This run uses the ASAP7 PDK with modified .lib files. The gates' delay, capacitance and power values were changed, so the results differ from those of the original ASAP7. The other PDK files (.lef, .gds, wire RC) are unchanged.

`config.mk`:
```
export PLATFORM = asap7
export DESIGN_NAME = sram_32x8_req_ctrl
export DESIGN_NICKNAME = d
export VERILOG_FILES = /design/src/rtl/sram_32x8_req_ctrl.sv
export SDC_FILE = /design/constraint.sdc
export NUM_CORES = 1
export LEC_CHECK = 0
export BUFFER_PORTS_ARGS = -buffer_cell BUFx2_ASAP7_75t_R
export CORE_MARGIN = 3
export CORE_UTILIZATION = 53
export CORNER = TC
export CTS_CLUSTER_DIAMETER = 30
export DETAILED_ROUTE_END_ITERATION = 10
export MAX_ROUTING_LAYER = M5
export PLACE_DENSITY = 0.95
export SKIP_CTS_REPAIR_TIMING = 1
export SLEW_MARGIN = 0
export SYNTH_ARGS = -nofsm -noshare
export SYNTH_HDL_FRONTEND = slang
export SYNTH_SLANG_ARGS = --single-unit
export TC_NLDM_LIB_FILES = /design/modified/asap7sc7p5t_AO_RVT_TT_nldm_211120.lib /design/modified/asap7sc7p5t_INVBUF_RVT_TT_nldm_220122.lib /design/modified/asap7sc7p5t_OA_RVT_TT_nldm_211120.lib /design/modified/asap7sc7p5t_SIMPLE_RVT_TT_nldm_211120.lib /design/modified/asap7sc7p5t_SEQ_RVT_TT_nldm_220123.lib
```
`constraint.sdc`:
```
# times in ps, capacitances in fF
create_clock -name clk_i -period 325 [get_ports clk_i]
set_input_delay 16.25 -clock clk_i [delete_from_list [all_inputs] [get_ports clk_i]]
set_output_delay 16.25 -clock clk_i [all_outputs]
set_load 1 [all_outputs]
```
`src/rtl/sram_32x8_req_ctrl.sv`:
```
// Request/response front end for a single-port SRAM macro with a 2-deep read-response FIFO.
// Optional power-up zeroing of the array is enabled with `define SRAM_CTRL_ZERO_INIT_EN.
//
//   state | meaning
//   ------+--------------------------------------------------------------
//   INIT  | zeroing the array, one word per cycle, requests held off
//   RUN   | normal operation, terminal until reset
module sram_32x8_req_ctrl #(
    parameter int BITS       = 32,
    parameter int WORD_DEPTH = 32,
    parameter int ADDR_WIDTH = 5
) (
    input  logic                  clk_i,
    input  logic                  reset_n_i,

    input  logic                  v_i,
    input  logic                  we_i,
    input  logic [ADDR_WIDTH-1:0] addr_i,
    input  logic [BITS-1:0]       data_i,
    input  logic [BITS-1:0]       mask_i,
    output logic                  ready_o,

    output logic                  v_o,
    output logic [BITS-1:0]       data_o,
    input  logic                  yumi_i,

    output logic                  sram_ce_o,
    output logic                  sram_we_o,
    output logic [ADDR_WIDTH-1:0] sram_addr_o,
    output logic [BITS-1:0]       sram_wd_o,
    output logic [BITS-1:0]       sram_w_mask_o,
    input  logic [BITS-1:0]       sram_rd_i
);

    localparam logic [0:0] RUN = 1'b1;

    logic [0:0]      state_r;
    logic            accept;
    logic            rd_accept;
    logic            consume;
    logic            inflight_r;
    logic [1:0]      count_r;
    logic [1:0]      fifo_cnt_r;
    logic            fifo_wptr_r;
    logic            fifo_rptr_r;
    logic            fifo_empty;
    logic            enq;
    logic            deq;
    logic [BITS-1:0] fifo_mem [2];

`ifdef SRAM_CTRL_ZERO_INIT_EN
    localparam logic [0:0]            INIT      = 1'b0;
    localparam logic [ADDR_WIDTH-1:0] LAST_ADDR = ADDR_WIDTH'(WORD_DEPTH - 1);

    logic [ADDR_WIDTH-1:0] init_left_r;
    logic                  init_active;
    logic [ADDR_WIDTH-1:0] init_addr;

    // Down-counter of words still to clear; address ascends as it drains.
    always_ff @(posedge clk_i) begin
        if (!reset_n_i) begin
            state_r     <= INIT;
            init_left_r <= LAST_ADDR;
        end else if (state_r == INIT) begin
            if (init_left_r == '0) begin
                state_r <= RUN;
            end else begin
                init_left_r <= init_left_r - 1'b1;
            end
        end
    end

    assign init_active = reset_n_i & (state_r == INIT);
    assign init_addr   = LAST_ADDR - init_left_r;
`else
    assign state_r = RUN;
`endif

    // Occupancy counts the in-flight read too, so ready never needs yumi_i.
    assign ready_o    = reset_n_i & (state_r == RUN) & (count_r < 2'd2);
    assign accept     = v_i & ready_o;
    assign rd_accept  = accept & ~we_i;

    assign fifo_empty = (fifo_cnt_r == 2'd0);
    assign v_o        = reset_n_i & (~fifo_empty | inflight_r);
    assign data_o     = fifo_empty ? sram_rd_i : fifo_mem[fifo_rptr_r];
    assign consume    = yumi_i & v_o;

    // Read data skips the FIFO only when it is both empty and being drained.
    assign enq        = inflight_r & ~(fifo_empty & yumi_i);
    assign deq        = yumi_i & ~fifo_empty;

    always_comb begin
        sram_ce_o     = 1'b0;
        sram_we_o     = 1'b0;
        sram_addr_o   = '0;
        sram_wd_o     = '0;
        sram_w_mask_o = '0;
        if (accept) begin
            sram_ce_o     = 1'b1;
            sram_we_o     = we_i;
            sram_addr_o   = addr_i;
            sram_wd_o     = we_i ? data_i : '0;
            sram_w_mask_o = we_i ? mask_i : '0;
        end
`ifdef SRAM_CTRL_ZERO_INIT_EN
        else if (init_active) begin
            sram_ce_o     = 1'b1;
            sram_we_o     = 1'b1;
            sram_addr_o   = init_addr;
            sram_wd_o     = '0;
            sram_w_mask_o = '1;
        end
`endif
    end

    always_ff @(posedge clk_i) begin
        if (!reset_n_i) begin
            inflight_r  <= 1'b0;
            count_r     <= 2'd0;
            fifo_cnt_r  <= 2'd0;
            fifo_wptr_r <= 1'b0;
            fifo_rptr_r <= 1'b0;
        end else begin
            inflight_r <= rd_accept;
            count_r    <= count_r + 2'(rd_accept) - 2'(consume);
            fifo_cnt_r <= fifo_cnt_r + 2'(enq) - 2'(deq);
            if (enq) begin
                fifo_wptr_r <= ~fifo_wptr_r;
            end
            if (deq) begin
                fifo_rptr_r <= ~fifo_rptr_r;
            end
        end
    end

    // Storage needs no reset; validity is tracked by fifo_cnt_r.
    always_ff @(posedge clk_i) begin
        if (reset_n_i && enq) begin
            fifo_mem[fifo_wptr_r] <= sram_rd_i;
        end
    end

    a_yumi_needs_valid : assert property (@(posedge clk_i) disable iff (!reset_n_i)
        yumi_i |-> v_o)
        else $error("yumi_i asserted with no response valid");

    a_count_bound : assert property (@(posedge clk_i) disable iff (!reset_n_i)
        count_r <= 2'd2)
        else $error("response occupancy exceeded two");

endmodule

```
`asap7_excerpts/config.mk`:
```
# From asap7/config.mk (excerpt)
# A value set with ?= is a default, which the design's own settings replace.
export DONT_USE_CELLS          = *x1p*_ASAP7* *xp*_ASAP7*
export DONT_USE_CELLS          += SDF* ICG*
export IO_PLACER_H             ?= M4
export IO_PLACER_V             ?= M5
export PLACE_DENSITY ?= 0.60
export MIN_ROUTING_LAYER       ?= M2
export MIN_CLK_ROUTING_LAYER   ?= M4
export MAX_ROUTING_LAYER       ?= M7
```
`asap7_excerpts/tech.lef`:
```
# From asap7/lef/asap7_tech_1x_201209.lef (excerpt)
LAYER M1
  TYPE ROUTING ;
  DIRECTION VERTICAL ;
  PITCH 0.036 ;
  WIDTH 0.018 ;
END M1
LAYER M2
  TYPE ROUTING ;
  DIRECTION HORIZONTAL ;
  WIDTH 0.018 ;
  PITCH 0.045 0.036 ;
END M2
LAYER M3
  TYPE ROUTING ;
  DIRECTION VERTICAL ;
  PITCH 0.036 ;
  WIDTH 0.018 ;
END M3
LAYER M4
  TYPE ROUTING ;
  DIRECTION HORIZONTAL ;
  PITCH 0.048 ;
  WIDTH 0.024 ;
END M4
LAYER M5
  TYPE ROUTING ;
  DIRECTION VERTICAL ;
  PITCH 0.048 ;
  WIDTH 0.024 ;
END M5
LAYER M6
  TYPE ROUTING ;
  DIRECTION HORIZONTAL ;
  PITCH 0.064 ;
  WIDTH 0.032 ;
END M6
LAYER M7
  TYPE ROUTING ;
  DIRECTION VERTICAL ;
  PITCH 0.064 ;
  WIDTH 0.032 ;
  TYPE ROUTING ;
  DIRECTION VERTICAL ;
END M7
# From asap7/lef/asap7sc7p5t_28_R_1x_220121a.lef (excerpt)
SITE asap7sc7p5t
  CLASS CORE ;
  SIZE 0.054 BY 0.270 ;
END asap7sc7p5t
```
`asap7_excerpts/setRC.tcl`:
```
# From asap7/setRC.tcl (excerpt)
# kohm/um and fF/um, for estimates until the routed wires are extracted.
set_layer_rc -layer M2 -resistance 4.62311E-02 -capacitance 1.84542E-01
set_layer_rc -layer M3 -resistance 3.63251E-02 -capacitance 1.53955E-01
set_layer_rc -layer M4 -resistance 2.03083E-02 -capacitance 1.89434E-01
set_layer_rc -layer M5 -resistance 1.93005E-02 -capacitance 1.71593E-01
set_layer_rc -layer M6 -resistance 1.18619E-02 -capacitance 1.76146E-01
set_layer_rc -layer M7 -resistance 1.25311E-02 -capacitance 1.47030E-01
set_wire_rc -signal -resistance 3.23151E-02 -capacitance 1.73323E-01
set_wire_rc -clock -resistance 5.13971E-02 -capacitance 1.44549E-01
```
`asap7_excerpts/modified/cells.lib`:
```
/* Modified .lib (not the original ASAP7 values) */
/* Excerpt of the modified library that the flow read. It holds, for a selection of cell families,
   the type with the most total area after synthesis of the first run. It also covers part of the
   worst setup path after synthesis of the first run. Some of that path's arcs have their delay
   table, with only the index points near the path's slews and loads. Where several tables fit an
   arc's edges, the slowest sets its delay; tables that set no delay on this path are left out. The
   other tables are samples, cut to their first index points. Units and nominal conditions, the same
   in each file, are given once. Other cells, attributes and tables are omitted. */
/* /design/modified/asap7sc7p5t_AO_RVT_TT_nldm_211120.lib (modified) */
library (asap7sc7p5t_AO_RVT_TT_nldm_211120) {
  delay_model : table_lookup;
  capacitive_load_unit (1,ff);
  leakage_power_unit : "1pW";
  time_unit : "1ps";
  voltage_unit : "1V";
  input_threshold_pct_fall : 50;
  input_threshold_pct_rise : 50;
  nom_voltage : 0.7;
  output_threshold_pct_fall : 50;
  output_threshold_pct_rise : 50;
  slew_lower_threshold_pct_fall : 10;
  slew_lower_threshold_pct_rise : 10;
  slew_upper_threshold_pct_fall : 90;
  slew_upper_threshold_pct_rise : 90;
  lu_table_template (delay_template_7x7_x1) {
    variable_1 : input_net_transition;
    variable_2 : total_output_net_capacitance;
  }
  cell (AO21x1_ASAP7_75t_R) {
    area : 0.08748;
    leakage_power () {
      value : 217.186;
    }
    pin (Y) {
      direction : output;
      function : "(A1 * A2) + (B)";
      max_capacitance : 46.08;
    }
    pin (A1) {
      direction : input;
      capacitance : 0.467061;
    }
    pin (A2) {
      direction : input;
      capacitance : 0.478817;
    }
    pin (B) {
      direction : input;
      capacitance : 0.479419;
    }
  }
  cell (AO31x2_ASAP7_75t_R) {
    area : 0.23328;
    pin (Y) {
      direction : output;
      function : "(A1 * A2 * A3) + (B)";
      max_capacitance : 92.16;
      timing () {
        related_pin : "B";
        timing_sense : positive_unate;
        timing_type : combinational;
        when : "(A1 * A2 * !A3)";
        cell_fall (delay_template_7x7_x1) {
          index_1 ("40, 80");
          index_2 ("1.44, 2.88, 5.76");
          values ( \
            "22.2044, 24.54, 28.483", \
            "27.5675, 29.9637, 33.9314" \
          );
        }
      }
    }
    pin (A1) {
      direction : input;
      capacitance : 0.93035;
    }
    pin (A2) {
      direction : input;
      capacitance : 0.86599;
    }
    pin (A3) {
      direction : input;
      capacitance : 0.857346;
    }
    pin (B) {
      direction : input;
      capacitance : 0.765891;
    }
  }
}
/* /design/modified/asap7sc7p5t_INVBUF_RVT_TT_nldm_220122.lib (modified) */
library (asap7sc7p5t_INVBUF_RVT_TT_nldm_211120) {
  lu_table_template (delay_template_7x7_x1) {
    variable_1 : input_net_transition;
    variable_2 : total_output_net_capacitance;
  }
  cell (BUFx2_ASAP7_75t_R) {
    area : 0.0729;
    leakage_power () {
      value : 252.388;
    }
    pin (Y) {
      direction : output;
      function : "A";
      max_capacitance : 92.16;
    }
    pin (A) {
      direction : input;
      capacitance : 0.577021;
    }
  }
  cell (BUFx6f_ASAP7_75t_R) {
    area : 0.1458;
    pin (Y) {
      direction : output;
      function : "A";
      max_capacitance : 184.32;
      timing () {
        related_pin : "A";
        timing_sense : positive_unate;
        timing_type : combinational;
        cell_fall (delay_template_7x7_x1) {
          index_1 ("10, 20");
          index_2 ("11.52, 23.04, 46.08");
          values ( \
            "18.9629, 24.3401, 34.5996", \
            "21.7974, 27.1618, 37.4062" \
          );
        }
      }
    }
    pin (A) {
      direction : input;
      capacitance : 1.2991;
    }
  }
  cell (INVx1_ASAP7_75t_R) {
    area : 0.04374;
    leakage_power () {
      value : 92.5974;
    }
    pin (Y) {
      direction : output;
      function : "!A";
      max_capacitance : 46.08;
      timing () {
        related_pin : "A";
        timing_sense : negative_unate;
        timing_type : combinational;
        cell_rise (delay_template_7x7_x1) {
          index_1 ("5, 10, 20");
          index_2 ("0.72, 1.44");
          values ( \
            "7.32158, 10.4317", \
            "9.22132, 12.3129", \
            "12.2888, 16.1847" \
          );
        }
      }
    }
    pin (A) {
      direction : input;
      capacitance : 0.576533;
    }
  }
}
/* /design/modified/asap7sc7p5t_OA_RVT_TT_nldm_211120.lib (modified) */
library (asap7sc7p5t_OA_RVT_TT_nldm_211120) {
  lu_table_template (delay_template_7x7_x1) {
    variable_1 : input_net_transition;
    variable_2 : total_output_net_capacitance;
  }
  power_lut_template (power_template_7x7_x1) {
    variable_1 : input_transition_time;
    variable_2 : total_output_net_capacitance;
  }
  cell (OA21x2_ASAP7_75t_R) {
    area : 0.10206;
    leakage_power () {
      value : 353.866;
    }
    pin (Y) {
      direction : output;
      function : "(A1 * B) + (A2 * B)";
      max_capacitance : 92.16;
      timing () {
        related_pin : "B";
        timing_sense : positive_unate;
        timing_type : combinational;
        when : "(A1 * !A2)";
        cell_rise (delay_template_7x7_x1) {
          index_1 ("10, 20, 40");
          index_2 ("1.44, 2.88");
          values ( \
            "17.6666, 20.4971", \
            "19.4289, 22.2549", \
            "22.5573, 25.4176" \
          );
        }
      }
      internal_power () {
        related_pin : "B";
        when : "(!A1 * A2)";
        rise_power (power_template_7x7_x1) {
          index_1 ("5, 10, 20");
          index_2 ("1.44, 2.88");
          values ( \
            "0.216256, 0.226707", \
            "0.211646, 0.221781", \
            "0.206436, 0.211128" \
          );
        }
      }
    }
    pin (A1) {
      direction : input;
      capacitance : 0.52695;
    }
    pin (A2) {
      direction : input;
      capacitance : 0.555646;
    }
    pin (B) {
      direction : input;
      capacitance : 0.544021;
    }
  }
}
/* /design/modified/asap7sc7p5t_SIMPLE_RVT_TT_nldm_211120.lib (modified) */
library (asap7sc7p5t_SIMPLE_RVT_TT_nldm_211120) {
  lu_table_template (delay_template_7x7_x1) {
    variable_1 : input_net_transition;
    variable_2 : total_output_net_capacitance;
  }
  power_lut_template (power_template_7x7_x1) {
    variable_1 : input_transition_time;
    variable_2 : total_output_net_capacitance;
  }
  cell (AND3x1_ASAP7_75t_R) {
    area : 0.08748;
    leakage_power () {
      value : 205.55;
    }
    pin (Y) {
      direction : output;
      function : "(A * B * C)";
      max_capacitance : 46.08;
      timing () {
        related_pin : "A";
        timing_sense : positive_unate;
        timing_type : combinational;
        cell_rise (delay_template_7x7_x1) {
          index_1 ("5, 10, 20");
          index_2 ("0.72, 1.44, 2.88");
          values ( \
            "20.589, 24.1445, 30.2249", \
            "21.8071, 25.407, 31.4176", \
            "24.5012, 27.9976, 34.0675" \
          );
        }
      }
    }
    pin (A) {
      direction : input;
      capacitance : 0.660526;
    }
    pin (B) {
      direction : input;
      capacitance : 0.619377;
    }
    pin (C) {
      direction : input;
      capacitance : 0.618565;
    }
  }
  cell (NAND2x1_ASAP7_75t_R) {
    area : 0.08748;
    leakage_power () {
      value : 118.606;
    }
    pin (Y) {
      direction : output;
      function : "(!A) + (!B)";
      max_capacitance : 46.08;
      timing () {
        related_pin : "B";
        timing_sense : negative_unate;
        timing_type : combinational;
        cell_rise (delay_template_7x7_x1) {
          index_1 ("10, 20, 40");
          index_2 ("0.72, 1.44, 2.88");
          values ( \
            "10.6701, 13.827, 19.9944", \
            "13.9738, 17.6189, 23.7841", \
            "18.6647, 23.6379, 31.3805" \
          );
        }
      }
      internal_power () {
        related_pin : "B";
        rise_power (power_template_7x7_x1) {
          index_1 ("5, 10");
          index_2 ("0.72, 1.44");
          values ( \
            "0.151238, 0.157254", \
            "0.145288, 0.150002" \
          );
        }
      }
    }
    pin (A) {
      direction : input;
      capacitance : 1.24763;
    }
    pin (B) {
      direction : input;
      capacitance : 1.24782;
    }
  }
  cell (NOR3x1_ASAP7_75t_R) {
    area : 0.16038;
    leakage_power () {
      value : 227.657;
    }
    pin (Y) {
      direction : output;
      function : "(!A * !B * !C)";
      max_capacitance : 46.08;
      timing () {
        related_pin : "A";
        timing_sense : negative_unate;
        timing_type : combinational;
        cell_rise (delay_template_7x7_x1) {
          index_1 ("5, 10, 20");
          index_2 ("0.72, 1.44");
          values ( \
            "8.88845, 11.7866", \
            "10.1948, 13.1733", \
            "12.5197, 15.945" \
          );
        }
      }
    }
    pin (A) {
      direction : input;
      capacitance : 1.31584;
    }
    pin (B) {
      direction : input;
      capacitance : 1.27821;
    }
    pin (C) {
      direction : input;
      capacitance : 1.2352;
    }
  }
  cell (OR3x1_ASAP7_75t_R) {
    area : 0.08748;
    leakage_power () {
      value : 174.852;
    }
    pin (Y) {
      direction : output;
      function : "(A) + (B) + (C)";
      max_capacitance : 46.08;
      timing () {
        related_pin : "C";
        timing_sense : positive_unate;
        timing_type : combinational;
        cell_fall (delay_template_7x7_x1) {
          index_1 ("5, 10");
          index_2 ("0.72, 1.44");
          values ( \
            "29.079, 32.7971", \
            "30.237, 33.9776" \
          );
        }
      }
    }
    pin (A) {
      direction : input;
      capacitance : 0.502783;
    }
    pin (B) {
      direction : input;
      capacitance : 0.470103;
    }
    pin (C) {
      direction : input;
      capacitance : 0.470346;
    }
  }
  cell (XNOR2x2_ASAP7_75t_R) {
    area : 0.16038;
    leakage_power () {
      value : 581.881;
    }
    pin (Y) {
      direction : output;
      function : "(A * B) + (!A * !B)";
      max_capacitance : 92.16;
      timing () {
        related_pin : "A";
        timing_sense : positive_unate;
        timing_type : combinational;
        when : "B";
        cell_rise (delay_template_7x7_x1) {
          index_1 ("5, 10, 20");
          index_2 ("1.44, 2.88");
          values ( \
            "21.6738, 25.3315", \
            "22.8165, 26.4738", \
            "25.0416, 28.6868" \
          );
        }
      }
    }
    pin (A) {
      direction : input;
      capacitance : 0.933749;
    }
    pin (B) {
      direction : input;
      capacitance : 0.902734;
    }
  }
}
/* /design/modified/asap7sc7p5t_SEQ_RVT_TT_nldm_220123.lib (modified) */
library (asap7sc7p5t_SEQ_RVT_TT_nldm_220123) {
  lu_table_template (delay_template_7x7) {
    variable_1 : input_net_transition;
    variable_2 : total_output_net_capacitance;
  }
  power_lut_template (passive_power_template_7x1) {
    variable_1 : input_transition_time;
  }
  cell (DFFHQNx1_ASAP7_75t_R) {
    area : 0.2916;
    leakage_power () {
      value : 372.174;
    }
    pin (QN) {
      direction : output;
      function : "IQN";
      max_capacitance : 46.08;
      timing () {
        related_pin : "CLK";
        timing_sense : non_unate;
        timing_type : rising_edge;
        cell_fall (delay_template_7x7) {
          index_1 ("5, 10, 20");
          index_2 ("1.44, 2.88, 5.76, 11.52");
          values ( \
            "60.7549, 70.7339, 85.6454, 110.403", \
            "62.8398, 72.8197, 87.7318, 112.484", \
            "66.7673, 76.7452, 91.6609, 116.421" \
          );
        }
      }
    }
    pin (CLK) {
      direction : input;
      capacitance : 0.555441;
      internal_power () {
        when : "(!D * !QN)";
        fall_power (passive_power_template_7x1) {
          index_1 ("5, 10");
          values ( \
            "0.579575, 0.576109" \
          );
        }
      }
    }
    pin (D) {
      direction : input;
      capacitance : 0.653822;
    }
    ff (IQN,IQNN) {
      clocked_on : "CLK";
      next_state : "!D";
    }
  }
}
```
# results with the modified .lib
* Cells and area after synthesis of the first run, for the excerpt's cell types
** Cells by type
- DFFHQNx1 :: count 72, area 20.995 sq um
- NAND2x1 :: count 98, area 8.573 sq um
- OA21x2 :: count 68, area 6.940 sq um
- AND3x1 :: count 70, area 6.124 sq um
- AO21x1 :: count 33, area 2.887 sq um
- BUFx2 :: count 28, area 2.041 sq um
- INVx1 :: count 39, area 1.706 sq um
- OR3x1 :: count 4, area 0.350 sq um
- BUFx6f :: count 2, area 0.292 sq um
- AO31x2 :: count 1, area 0.233 sq um
- NOR3x1 :: count 1, area 0.160 sq um
- XNOR2x2 :: count 1, area 0.160 sq um
- types not in the excerpt (13) :: count 72, area 8.763 sq um
- total :: count 489, area 59.224 sq um

* Cell delays on the worst setup path before layout of the first run
No wires, ideal clock.
** Launch
- Kind :: register to register
- Clock arrival at the launching flip-flop :: 0.0 ps
** Arc by arc
- DFFHQNx1 :: timing arc CLK -> QN, edges rise -> fall, input slew 0.0 ps, fanout 7, load 4.94 fF, arc delay 79.3 ps, output arrival 79.3 ps
- AO31x2 :: timing arc B -> Y, edges fall -> fall, input slew 57.5 ps, fanout 3, load 1.74 fF, arc delay 25.1 ps, output arrival 104.4 ps
- OR3x1 :: timing arc C -> Y, edges fall -> fall, input slew 8.5 ps, fanout 1, load 1.30 fF, arc delay 32.9 ps, output arrival 137.2 ps
- BUFx6f :: timing arc A -> Y, edges fall -> fall, input slew 16.5 ps, fanout 10, load 14.62 fF, arc delay 22.3 ps, output arrival 159.5 ps
- BUFx12f :: timing arc A -> Y, edges fall -> fall, input slew 17.0 ps, fanout 10, load 12.48 fF, arc delay 18.6 ps, output arrival 178.1 ps
- NAND2x1 :: timing arc B -> Y, edges fall -> rise, input slew 10.3 ps, fanout 1, load 0.54 fF, arc delay 10.0 ps, output arrival 188.1 ps
- OA21x2 :: timing arc B -> Y, edges rise -> rise, input slew 20.2 ps, fanout 1, load 0.65 fF, arc delay 17.9 ps, output arrival 206.0 ps
** End of the path
- Arrival :: 206.0 ps
- Required time :: 307.5 ps
- Slack :: 101.5 ps

# results with the modified .lib
==> flow_metrics.py, run 1 <==
metrics = {
    "run_status": {
        "status": "finished clean",
    },
    "setup_path": {
        "path_class": "flip-flop to primary output",
        "critical_path.cell_chain": "BUFx6f > NAND2x1 > OA211x2 > AO21x1 > BUFx2",
        "cp_max_fo": 64,
        "cp.arrival_ps": 303,
        "required_ps": 309,
        "slowest_stage": "DFFHQNx3",
        "cp-end-kind": "primary output",
        "max_stage_delay_ps": 88,
        "crit_path_start_kind": "flip-flop",
    },
    "logic_synthesis": {
        "syn_area_per_cell_um2": 0.121,
        "synthTopCellsByArea": "DFFHQNx1 35%, NAND2x1 14%, OA21x2 12%",
        "synth_top_area_share_pct": 35.5,
        "synth_top_area_cell": "DFFHQNx1",
        "synthesis.instances": 489,
        "synth_area_um2": 59.2,
        "synth_nets": 595,
        "synth.distinct_cells": 25,
        "ys_seq_area_share_pct": 35.5,
        "yosys_warnings": 1,
        "ys_seq_elements": 72,
    },
    "power_and_ir_drop": {
        "p_leak_nw": 138,
        "peakVddDrop_mv": 5.51,
        "power_density_nw_per_um2": 9710,
    },
    "worst_hold_path": {
        "hold_path_class": "input pin to flip-flop",
    },
    "placement": {
        "io_buffers": 210,
        "hpwl_mm": 1.58,
        "place.gp.congestion": 0.809,
        "pre_cts_slack_ps": 66.5,
    },
    "finish": {
        "drive_gt1_share_pct": 59.8,
        "seq_area_um2": 21.0,
        "fin_nets": 912,
        "fill_cells": 469,
        "area_delta_synth_final_pct": 41.4,
        "final_util_pct": 77.5,
        "antennaDiodeCount": 0,
        "multi_input_area_um2": 31.6,
    },
    "sta": {
        "fin_setup_tns_ps": 0,
        "hold_violations": 0,
        "rsz0062_at_grt": "no",
        "setup-violations-final": 0,
        "relSlewSlack_pct": 45.3,
        "drv_slew": 0,
        "whs_ps": 4.71,
        "clock_skew_ps": 5.54,
        "max_freq_ghz": 3.13,
        "tightest_slew_ps": 175,
        "period_needed_ps": 319,
        "worst_slack_ps": 5.73,
        "period_share_pct": 98.2,
    },
    "clocking": {
        "cts.path.max_buffers": 2,
        "root_buffer": "BUFx2",
        "clk_latency_ps": 52,
        "cts_tree": "done",
        "cts_sinks": 72,
        "path_clk_slew_ps": 32,
        "cts_buffers": 9,
        "htreeDepth": 3,
    },
    "route": {
        "remaining_drc_errors": 0,
        "avgViaCountPerCell": 6.47,
        "ant_nets": 0,
        "dr.pass1.iters": 4,
        "wl_per_cell_um": 2.41,
        "routed_wl_mm": 2.14,
        "vias": 5735,
        "drt_iter0_drc": 197,
    },
    "floorplan": {
        "start_util_pct": 54.8,
        "core_um2": 108,
        "num_rows": 38,
        "fp.dieH_um": 16.6,
        "ios": 211,
        "die-area_um2": 275,
        "fp.dieW_um": 16.6,
    },
    "global_routing": {
        "track_usage_pct": 10.3,
        "first_global_vias": 4768,
        "overflow": 0,
        "grt_max_degree": 72,
        "grt_pass1_wl_mm": 2.76,
    },
    "job": {
        "cap_violations": 0,
    },
}
-- cell usage in the layout (no fill, tap or decap), types with 2 or more instances in the layout --
master and count:
BUFx6f 2, AO21x1 33, NAND2x1 97, NAND2x2 2, BUFx3 8, OAI21x1 3, INVx2 2, AND4x1 2
DFFHQNx1 71, AND2x2 10, INVx1 42, AND3x1 70, OA21x2 68, BUFx2 352, OR3x1 4, OA211x2 34
INVx3 2
-- critical path: cells and delay by family, from the launching register on --
kind | cells | cell delay (ps)
buffers and inverters | 2 | 41
AOI/OAI and AO/OA | 2 | 36
DFF | 1 | 88
and+or+nand+nor | 1 | 36
-- state kept, by name (all words and copies together) (netlist names), named ones only --
| signal | flops |
|---|---|
| count_r | 2 |
| fifo_rptr_r | 1 |
| fifo_cnt_r | 2 |
| fifo_mem | 64 |
| fifo_wptr_r | 1 |
| inflight_r | 1 |
-- synthesized netlist by cell type --
cell type	instances
OA21x2	68
OR4x1	1
OA211x2	34
AO31x2	1
AND2x2	10
BUFx3	10
INVx2	1
AOI211x1	1
INVx1	39
BUFx4f	1
AO21x1	33
AND3x1	70
XOR2x2	1
XNOR2x2	1
AND4x1	2
NAND3x1	1
BUFx6f	2
BUFx12f	6
OAI21x1	3
OR3x1	4
BUFx2	28
NOR3x1	1
DFFHQNx1	72
NAND2x2	1
NAND2x1	98
-- layer usage --
| layer | wire length (µm) | vias to the layer above | global-route usage [%] |
|---|---|---|---|
| M3 | 881 | 469 | 12.1 |
| M6 | 0 | 0 | - |
| M5 | 79 | 0 | 2.75 |
| M4 | 592 | 69 | 12.9 |
| M1 | - | 2275 | - |
| M2 | 588 | 2922 | 12.5 |
| M7 | 0 | - | - |
-- logic make-up (layout without fill, tap and decap cells) --
family / Yosys count / in the layout / synth area share, %
simple gates: 188 / 188 / 28.2
compound gates: 140 / 140 / 24.6
buf+inv: 87 / 409 / 11.3
flops: 72 / 72 / 35.5
xor+xnor: 2 / 2 / 0.542
-- cell type report --
| type | instances | share of cell area [%] |
|---|---|---|
| clock inverters | 7 | 0.522 |
| clock buffers | 9 | 0.784 |
| flip-flops and latches | 72 | 25.1 |
| repair buffers | 353 | 31.1 |
| inverters | 40 | 2.11 |
| well taps | 76 | 2.65 |
| multi-input cells | 330 | 37.8 |
-- power by group --
part | leakage (nW) | internal (mW) | total (mW) | switching (mW)
sequential | 26.4 | 0.337 | 0.383 | 0.0457
combinational | 110 | 0.190 | 0.289 | 0.0995
clock | 1.88 | 0.0411 | 0.141 | 0.0999
total | 138 | 0.568 | 0.813 | 0.245
-- final timing paths --
kind / from / end / slack (ps) / cells past startpoint
worst min register to register: fifo_mem[1][7]$_DFFE_PP_ / fifo_mem[1][7]$_DFFE_PP_ / 70 / 2
worst max register to register: inflight_r$_SDFF_PN0_ / fifo_mem[0][6]$_DFFE_PP_ / 42 / 6
worst min-delay path: reset_n_i / fifo_cnt_r[0]$_SDFF_PN0_ / 5 / 3
worst max-delay path: flip-flop / data_o[9] / 6 / 5
-- per-stage QoR --
stage | power [mW] | cells | instance area, µm²
6_report | 0.813 | 887 | 83.7
5_1_grt | 0.837 | 887 | 83.7
4_1_cts | 0.752 | 754 | 74.0
3_5_place_dp | 0.621 | 738 | 72.9
3_3_place_gp | 0.615 | 738 | 72.9
2_1_floorplan | 0.557 | 489 | 59.2
Power figures use the tool's default switching activity.
==> run 2: changes to the inputs <==
--- a/config.mk
+++ b/config.mk
@@ -7,12 +7,12 @@
 export LEC_CHECK = 0
 export BUFFER_PORTS_ARGS = -buffer_cell BUFx2_ASAP7_75t_R
 export CORE_MARGIN = 3
-export CORE_UTILIZATION = 53
+export CORE_UTILIZATION = 35
 export CORNER = TC
 export CTS_CLUSTER_DIAMETER = 30
 export DETAILED_ROUTE_END_ITERATION = 10
 export MAX_ROUTING_LAYER = M5
-export PLACE_DENSITY = 0.95
+export PLACE_DENSITY = 0.71
 export SKIP_CTS_REPAIR_TIMING = 1
 export SLEW_MARGIN = 0
 export SYNTH_ARGS = -nofsm -noshare
# results with the modified .lib
==> run 2 against run 1 <==
  * Combinational power fell by 16%
  * Global-route usage fell by 2.2 points
  * Sequential cell count did not move
  * Clock skew fell by 2.3 ps
  * First-iteration DRC count rose by 2.0%
  * Clock power rose by 27%
  * Clock-buffer cell count did not move
  * Die area rose by 32%
  * Routed wire length fell by 9.5%
  * Non-clock buffer count fell by 65
  * Largest cell class unchanged
==> flow_metrics.py, run 2 (synthesis gave the netlist of run 1 again) <==
metrics = {
    "floorplan": {
        "core_um2": 164,
        "fp.dieW_um": 19.0,
        "start_util_pct": 36.0,
        "num_rows": 47,
        "fp.dieH_um": 19.0,
        "die-area_um2": 361,
        "ios": 211,
    },
    "clocking": {
        "htreeDepth": 3,
        "root_buffer": "BUFx4",
        "cts_sinks": 72,
        "cts.path.max_buffers": 2,
        "path_clk_slew_ps": 21,
        "cts_tree": "done",
        "cts_buffers": 9,
        "clk_latency_ps": 51,
    },
    "setup_path": {
        "regToRegSetupSlack_ps": 44,
        "crit_path_start_kind": "flip-flop",
        "timing.rr.start": "inflight_r$_SDFF_PN0_",
        "cp.arrival_ps": 291,
        "required_ps": 309,
        "path_class": "flip-flop to primary output",
        "reg2reg_depth": 5,
        "timing.rr.end": "fifo_mem[1][3]$_DFFE_PP_",
        "cp-end-kind": "primary output",
        "crit_end": "data_o[0]",
        "cp_max_fo": 64,
    },
    "route": {
        "dr.pass1.iters": 4,
        "wl_per_cell_um": 2.31,
        "wl_m2_um": 637,
        "routed_wl_mm": 1.94,
        "m3WireLength_um": 678,
        "avgViaCountPerCell": 6.21,
        "ant_nets": 0,
        "remaining_drc_errors": 0,
        "vias": 5216,
        "drt_iter0_drc": 201,
        "dr_wl_m4_um": 544,
    },
    "finish": {
        "final_common_cell": "BUFx2",
        "antennaDiodeCount": 0,
        "largest_reg_flops": 64,
        "area_delta_synth_final_pct": 35.0,
        "layout_common_cells": "280 x BUFx2, 97 x NAND2x1, 71 x DFFHQNx1, 70 x AND3x1, 68 x OA21x2",
        "fin_nets": 847,
        "final_util_pct": 48.6,
        "drive_gt1_share_pct": 56.7,
        "largest_registers": "fifo_mem: 64 flops, count_r: 2 flops, fifo_cnt_r: 2 flops",
        "regMostFlops": "fifo_mem",
    },
    "global_routing": {
        "grt_max_degree": 72,
        "overflow": 0,
        "grt_pass1_wl_mm": 2.83,
        "track_usage_pct": 8.17,
        "first_global_vias": 4872,
    },
    "worst_hold_path": {
        "hold_path_class": "input pin to flip-flop",
        "hold_depth": 4,
    },
    "power_and_ir_drop": {
        "power_mw": 0.806,
        "power_density_nw_per_um2": 10100,
        "p_leak_nw": 131,
        "peakVddDrop_mv": 2.96,
    },
    "sta": {
        "hold_violations": 0,
        "setup-violations-final": 0,
        "fin_setup_tns_ps": 0,
        "rsz0062_at_grt": "no",
        "drv_slew": 0,
        "period_share_pct": 94.5,
        "tightest_slew_ps": 154,
        "period_needed_ps": 307,
        "clock_skew_ps": 3.24,
        "relSlewSlack_pct": 51.9,
        "whs_ps": 3.88,
        "max_freq_ghz": 3.26,
    },
    "job": {
        "cap_violations": 0,
    },
    "placement": {
        "place.gp.congestion": 0.703,
        "io_buffers": 210,
        "hpwl_mm": 1.54,
    },
    "run_status": {
        "status": "finished clean",
    },
}
==> run 2: changes by cell type in the layout (fill, tap and decap cells not counted) <==
cell    change
INVx4       +1
BUFx2      -72
INVx6       +1
BUFx6f      +2
INVx3       +2
BUFx4       +9
INVx1       -3
INVx5       -1
BUFx3       -4
==> run 2: layout make-up <==
| class | instances | area (µm²) |
|---|---|---|
| fillers | 819 | 84.5 |
| multi-input cells | 330 | 31.6 |
| repair buffers | 288 | 21.3 |
| flip-flops and latches | 72 | 21.0 |
| well taps | 94 | 2.74 |
| inverters | 40 | 1.76 |
| clock buffers | 9 | 0.919 |
| clock inverters | 7 | 0.554 |
==> run 2: power by group <==
group	switching (mW)	internal, mW
Combinational	0.0861	0.158
Sequential	0.0446	0.338
Clock	0.107	0.0715
Total	0.238	0.568
==> run 2: worst min-delay path by stage <==
stage	start	to	slack [ps]
detailed placement	sram_rd_i[30]	fifo_mem[1][30]$_DFFE_PP_	36
global placement	sram_rd_i[31]	fifo_mem[0][31]$_DFFE_PP_	35
floorplan	sram_rd_i[1]	fifo_mem[0][1]$_DFFE_PP_	20
finish	sram_rd_i[31]	fifo_mem[1][31]$_DFFE_PP_	4
CTS	sram_rd_i[29]	fifo_mem[0][29]$_DFFE_PP_	-25
global route	sram_rd_i[30]	fifo_mem[0][30]$_DFFE_PP_	0.09
==> run 2: metal layers <==
metal	up-vias	share of wire (%)	GRT usage, %
M1	2145	-	-
M2	2672	33	10.7
M3	347	35	9.50
M4	52	28	9.61
M5	0	4.0	1.95
M6	0	0	-
M7	-	0	-
==> run 2: critical path, stage by stage, from the launching register on <==
cell and delay (ps):
DFFHQNx3 85, BUFx6f 31, NAND2x1 36, OA211x2 23
AO21x1 11, BUFx2 14
==> run 2: metrics by stage <==
| step | cell area (µm²) | std cells | setup slack, ps |
|---|---|---|---|
| finish | 80.0 | 840 | 17.9 |
| global route | 80.0 | 840 | 15.0 |
| CTS | 74.8 | 770 | -2.22 |
| detailed placement | 73.3 | 754 | 60.1 |
| global placement | 73.3 | 754 | 62.7 |
| floorplan | 59.2 | 489 | 101 |
==> run 3: changes to the inputs <==
--- a/config.mk
+++ b/config.mk
@@ -5,6 +5,7 @@
 export SDC_FILE = /design/constraint.sdc
 export NUM_CORES = 1
 export LEC_CHECK = 0
+export ABC_AREA = 1
 export BUFFER_PORTS_ARGS = -buffer_cell BUFx2_ASAP7_75t_R
 export CORE_MARGIN = 3
 export CORE_UTILIZATION = 35
@@ -14,7 +15,7 @@
 export MAX_ROUTING_LAYER = M5
 export PLACE_DENSITY = 0.71
 export SKIP_CTS_REPAIR_TIMING = 1
-export SLEW_MARGIN = 0
+export SLEW_MARGIN = 20
 export SYNTH_ARGS = -nofsm -noshare
 export SYNTH_HDL_FRONTEND = slang
 export SYNTH_SLANG_ARGS = --single-unit
# results with the modified .lib
==> run 3 against run 2 <==
  * Critical path depth up 1
  * Cell area up 2.1%
  * Die area up 0.67%
  * Critical endpoint is now data_o[1]
==> flow_metrics.py, run 3 <==
metrics = {
    "run_status": {
        "status": "finished clean",
    },
    "sta": {
        "clock_skew_ps": 3.02,
        "setup-violations-final": 0,
        "period_needed_ps": 324,
        "relSlewSlack_pct": 49.9,
        "worst_slack_ps": 0.840,
        "max_freq_ghz": 3.08,
        "drv_slew": 0,
        "fin_setup_tns_ps": 0,
        "tightest_slew_ps": 160,
        "period_share_pct": 99.7,
        "hold_violations": 0,
    },
    "floorplan": {
        "fp.dieH_um": 19.1,
        "ios": 211,
        "die-area_um2": 364,
        "core_um2": 165,
        "fp.dieW_um": 19.1,
        "num_rows": 47,
        "start_util_pct": 36.2,
    },
    "logic_synthesis": {
        "syn_area_per_cell_um2": 0.128,
        "synthArstFlopShare_pct": 0,
        "synth_common_cells": "75 x AND3x1, 72 x DFFHQNx1, 69 x OAI21x1, 65 x OA21x2, 41 x NOR2x1",
        "ys_seq_area_share_pct": 35.1,
        "ys_seq_elements": 72,
        "synth_xor_area_share_pct": 0.268,
        "yosys_warnings": 1,
        "synthFlopType": "DFFHQNx1",
        "synthTopCellsByArea": "DFFHQNx1 35%, OAI21x1 13%, OA21x2 11%",
        "synth_compound_area_share_pct": 31.6,
        "synthSimpleGateAreaFrac_pct": 25.3,
        "synth_comb_area_leader": "compound AO/OA/AOI/OAI gates",
        "yosysMostFrequentCell": "AND3x1",
        "synth.distinct_cells": 25,
        "synth-adder-area-share_pct": 0,
        "synthesis.instances": 467,
        "synth_area_um2": 59.8,
        "synth_nets": 573,
        "synth_top_area_cell": "DFFHQNx1",
        "synth_top_area_share_pct": 35.1,
    },
    "finish": {
        "antennaDiodeCount": 0,
        "largest_reg_flops": 64,
        "final_common_cell": "BUFx2",
        "fill_cells": 788,
        "final_util_pct": 49.4,
        "largest_registers": "fifo_mem: 64 flops, count_r: 2 flops, fifo_cnt_r: 2 flops",
        "area_delta_synth_final_pct": 36.5,
        "regMostFlops": "fifo_mem",
        "fin_nets": 832,
        "layout_common_cells": "276 x BUFx2, 75 x AND3x1, 71 x DFFHQNx1, 69 x OAI21x1, 65 x OA21x2",
        "drive_gt1_share_pct": 53.9,
    },
    "job": {
        "cap_violations": 0,
    },
    "power_and_ir_drop": {
        "switchingPower_mw": 0.313,
        "power_density_nw_per_um2": 12200,
        "pwr-share-clk_pct": 17.2,
        "intPower_mw": 0.682,
        "p_leak_nw": 140,
        "peakVddDrop_mv": 3.43,
        "combPwrFrac_pct": 38.5,
        "swShare_pct": 31.5,
        "p_seq_share_pct": 44.4,
    },
    "setup_path": {
        "cp_max_fo": 65,
        "crit_path_start_kind": "flip-flop",
        "required_ps": 309,
        "cp.arrival_ps": 308,
        "path_class": "flip-flop to primary output",
        "cp-end-kind": "primary output",
    },
    "route": {
        "routed_wl_mm": 1.96,
        "m3WireLength_um": 739,
        "wl_per_cell_um": 2.37,
        "dr.pass1.iters": 4,
        "dr_wl_m4_um": 326,
        "drt_iter0_drc": 74,
        "vias": 5323,
        "wl_m2_um": 800,
        "remaining_drc_errors": 0,
        "highest_layer": "M5",
        "ant_nets": 0,
        "avgViaCountPerCell": 6.45,
    },
    "placement": {
        "io_buffers": 210,
        "hpwl_mm": 1.58,
        "pre_cts_slack_ps": 44.3,
        "place.gp.congestion": 0.576,
    },
    "global_routing": {
        "overflow": 0,
        "grt_pass1_wl_mm": 2.74,
        "first_global_vias": 4527,
        "grt_max_degree": 66,
        "track_usage_pct": 7.83,
    },
    "clocking": {
        "cts_tree": "done",
        "root_buffer": "BUFx4",
        "path_clk_slew_ps": 21,
        "cts_buffers": 9,
        "cts_sinks": 72,
        "htreeDepth": 3,
        "clk_latency_ps": 50,
        "cts.path.max_buffers": 2,
    },
    "worst_hold_path": {
        "hold_path_class": "input pin to flip-flop",
    },
}
run 3: cell count changes in the layout (fill, tap and decap cells not counted), sizes merged, moves of 4 or more:
cell	previous run	this run
AND3	70	76
OR3	4	0
AOI21	0	6
AND2	10	5
NAND2	99	37
NOR2	0	42
OA211	34	1
INV	47	19
OAI21	3	69
AO21	33	37
run 3: critical path: stages (launching register included):
cell,delay [ps]
DFFHQNx2,85
NAND2x2,23
BUFx4f,32
OA21x2,33
OAI21x1,7
OA21x2,13
BUFx2,18
run 3: power by group through the flow:
stage          clock network (mW)  registers (mW)  logic (mW)
2_1_floorplan                   0           0.447       0.269
3_3_place_gp                    0           0.451       0.364
3_5_place_dp                    0           0.453       0.368
4_1_cts                     0.173           0.442       0.369
5_1_grt                     0.181           0.446       0.403
6_report                    0.171           0.441       0.383
run 3: layout make-up:
| class | instances | area [µm²] | area share, % |
|---|---|---|---|
| repair buffers | 289 | 21.7 | 26.6 |
| flip-flops and latches | 72 | 21.0 | 25.7 |
| well taps | 94 | 2.74 | 3.36 |
| clock buffers | 9 | 0.919 | 1.13 |
| clock inverters | 7 | 0.437 | 0.536 |
| multi-input cells | 342 | 34.2 | 41.9 |
| inverters | 12 | 0.627 | 0.768 |
run 3: cells by family after synthesis:
| group | count (synthesis) |
|---|---|
| compound gates | 179 |
| xor+xnor | 1 |
| buf+inv | 53 |
| flops | 72 |
| simple gates | 162 |
run 3: path summary, 6_finish.rpt:
path / start / endpoint / slack [ps] / depth (start not counted)
setup / recovery: fifo_cnt_r[1]$_SDFF_PN0_ / data_o[1] / 0.8 / 6
hold / removal: sram_rd_i[7] / fifo_mem[1][7]$_DFFE_PP_ / 3 / 4
setup reg to reg: fifo_cnt_r[1]$_SDFF_PN0_ / fifo_mem[0][30]$_DFFE_PP_ / 66 / 6
hold reg to reg: fifo_mem[0][0]$_DFFE_PP_ / fifo_mem[0][0]$_DFFE_PP_ / 57 / 1
run 3: stage by stage:
| step | area [µm²] | instances | power [mW] | hold WS [ps] |
|---|---|---|---|---|
| floorplan | 59.8 | 467 | 0.716 | 16.2 |
| global route | 81.6 | 825 | 1.03 | 1.47 |
| finish | 81.6 | 825 | 0.995 | 3.15 |
| global placement | 75.3 | 742 | 0.815 | 34.3 |
| detailed placement | 75.3 | 742 | 0.821 | 34.5 |
| CTS | 76.7 | 758 | 0.984 | -24.0 |
run 3: routing by layer:
| metal | global-route usage [%] | vias to the layer above |
|---|---|---|
| M4 | 4.94 | 72 |
| M1 | - | 2129 |
| M3 | 9.23 | 376 |
| M7 | - | - |
| M2 | 13.9 | 2746 |
| M5 | 1.89 | 0 |
| M6 | - | 0 |
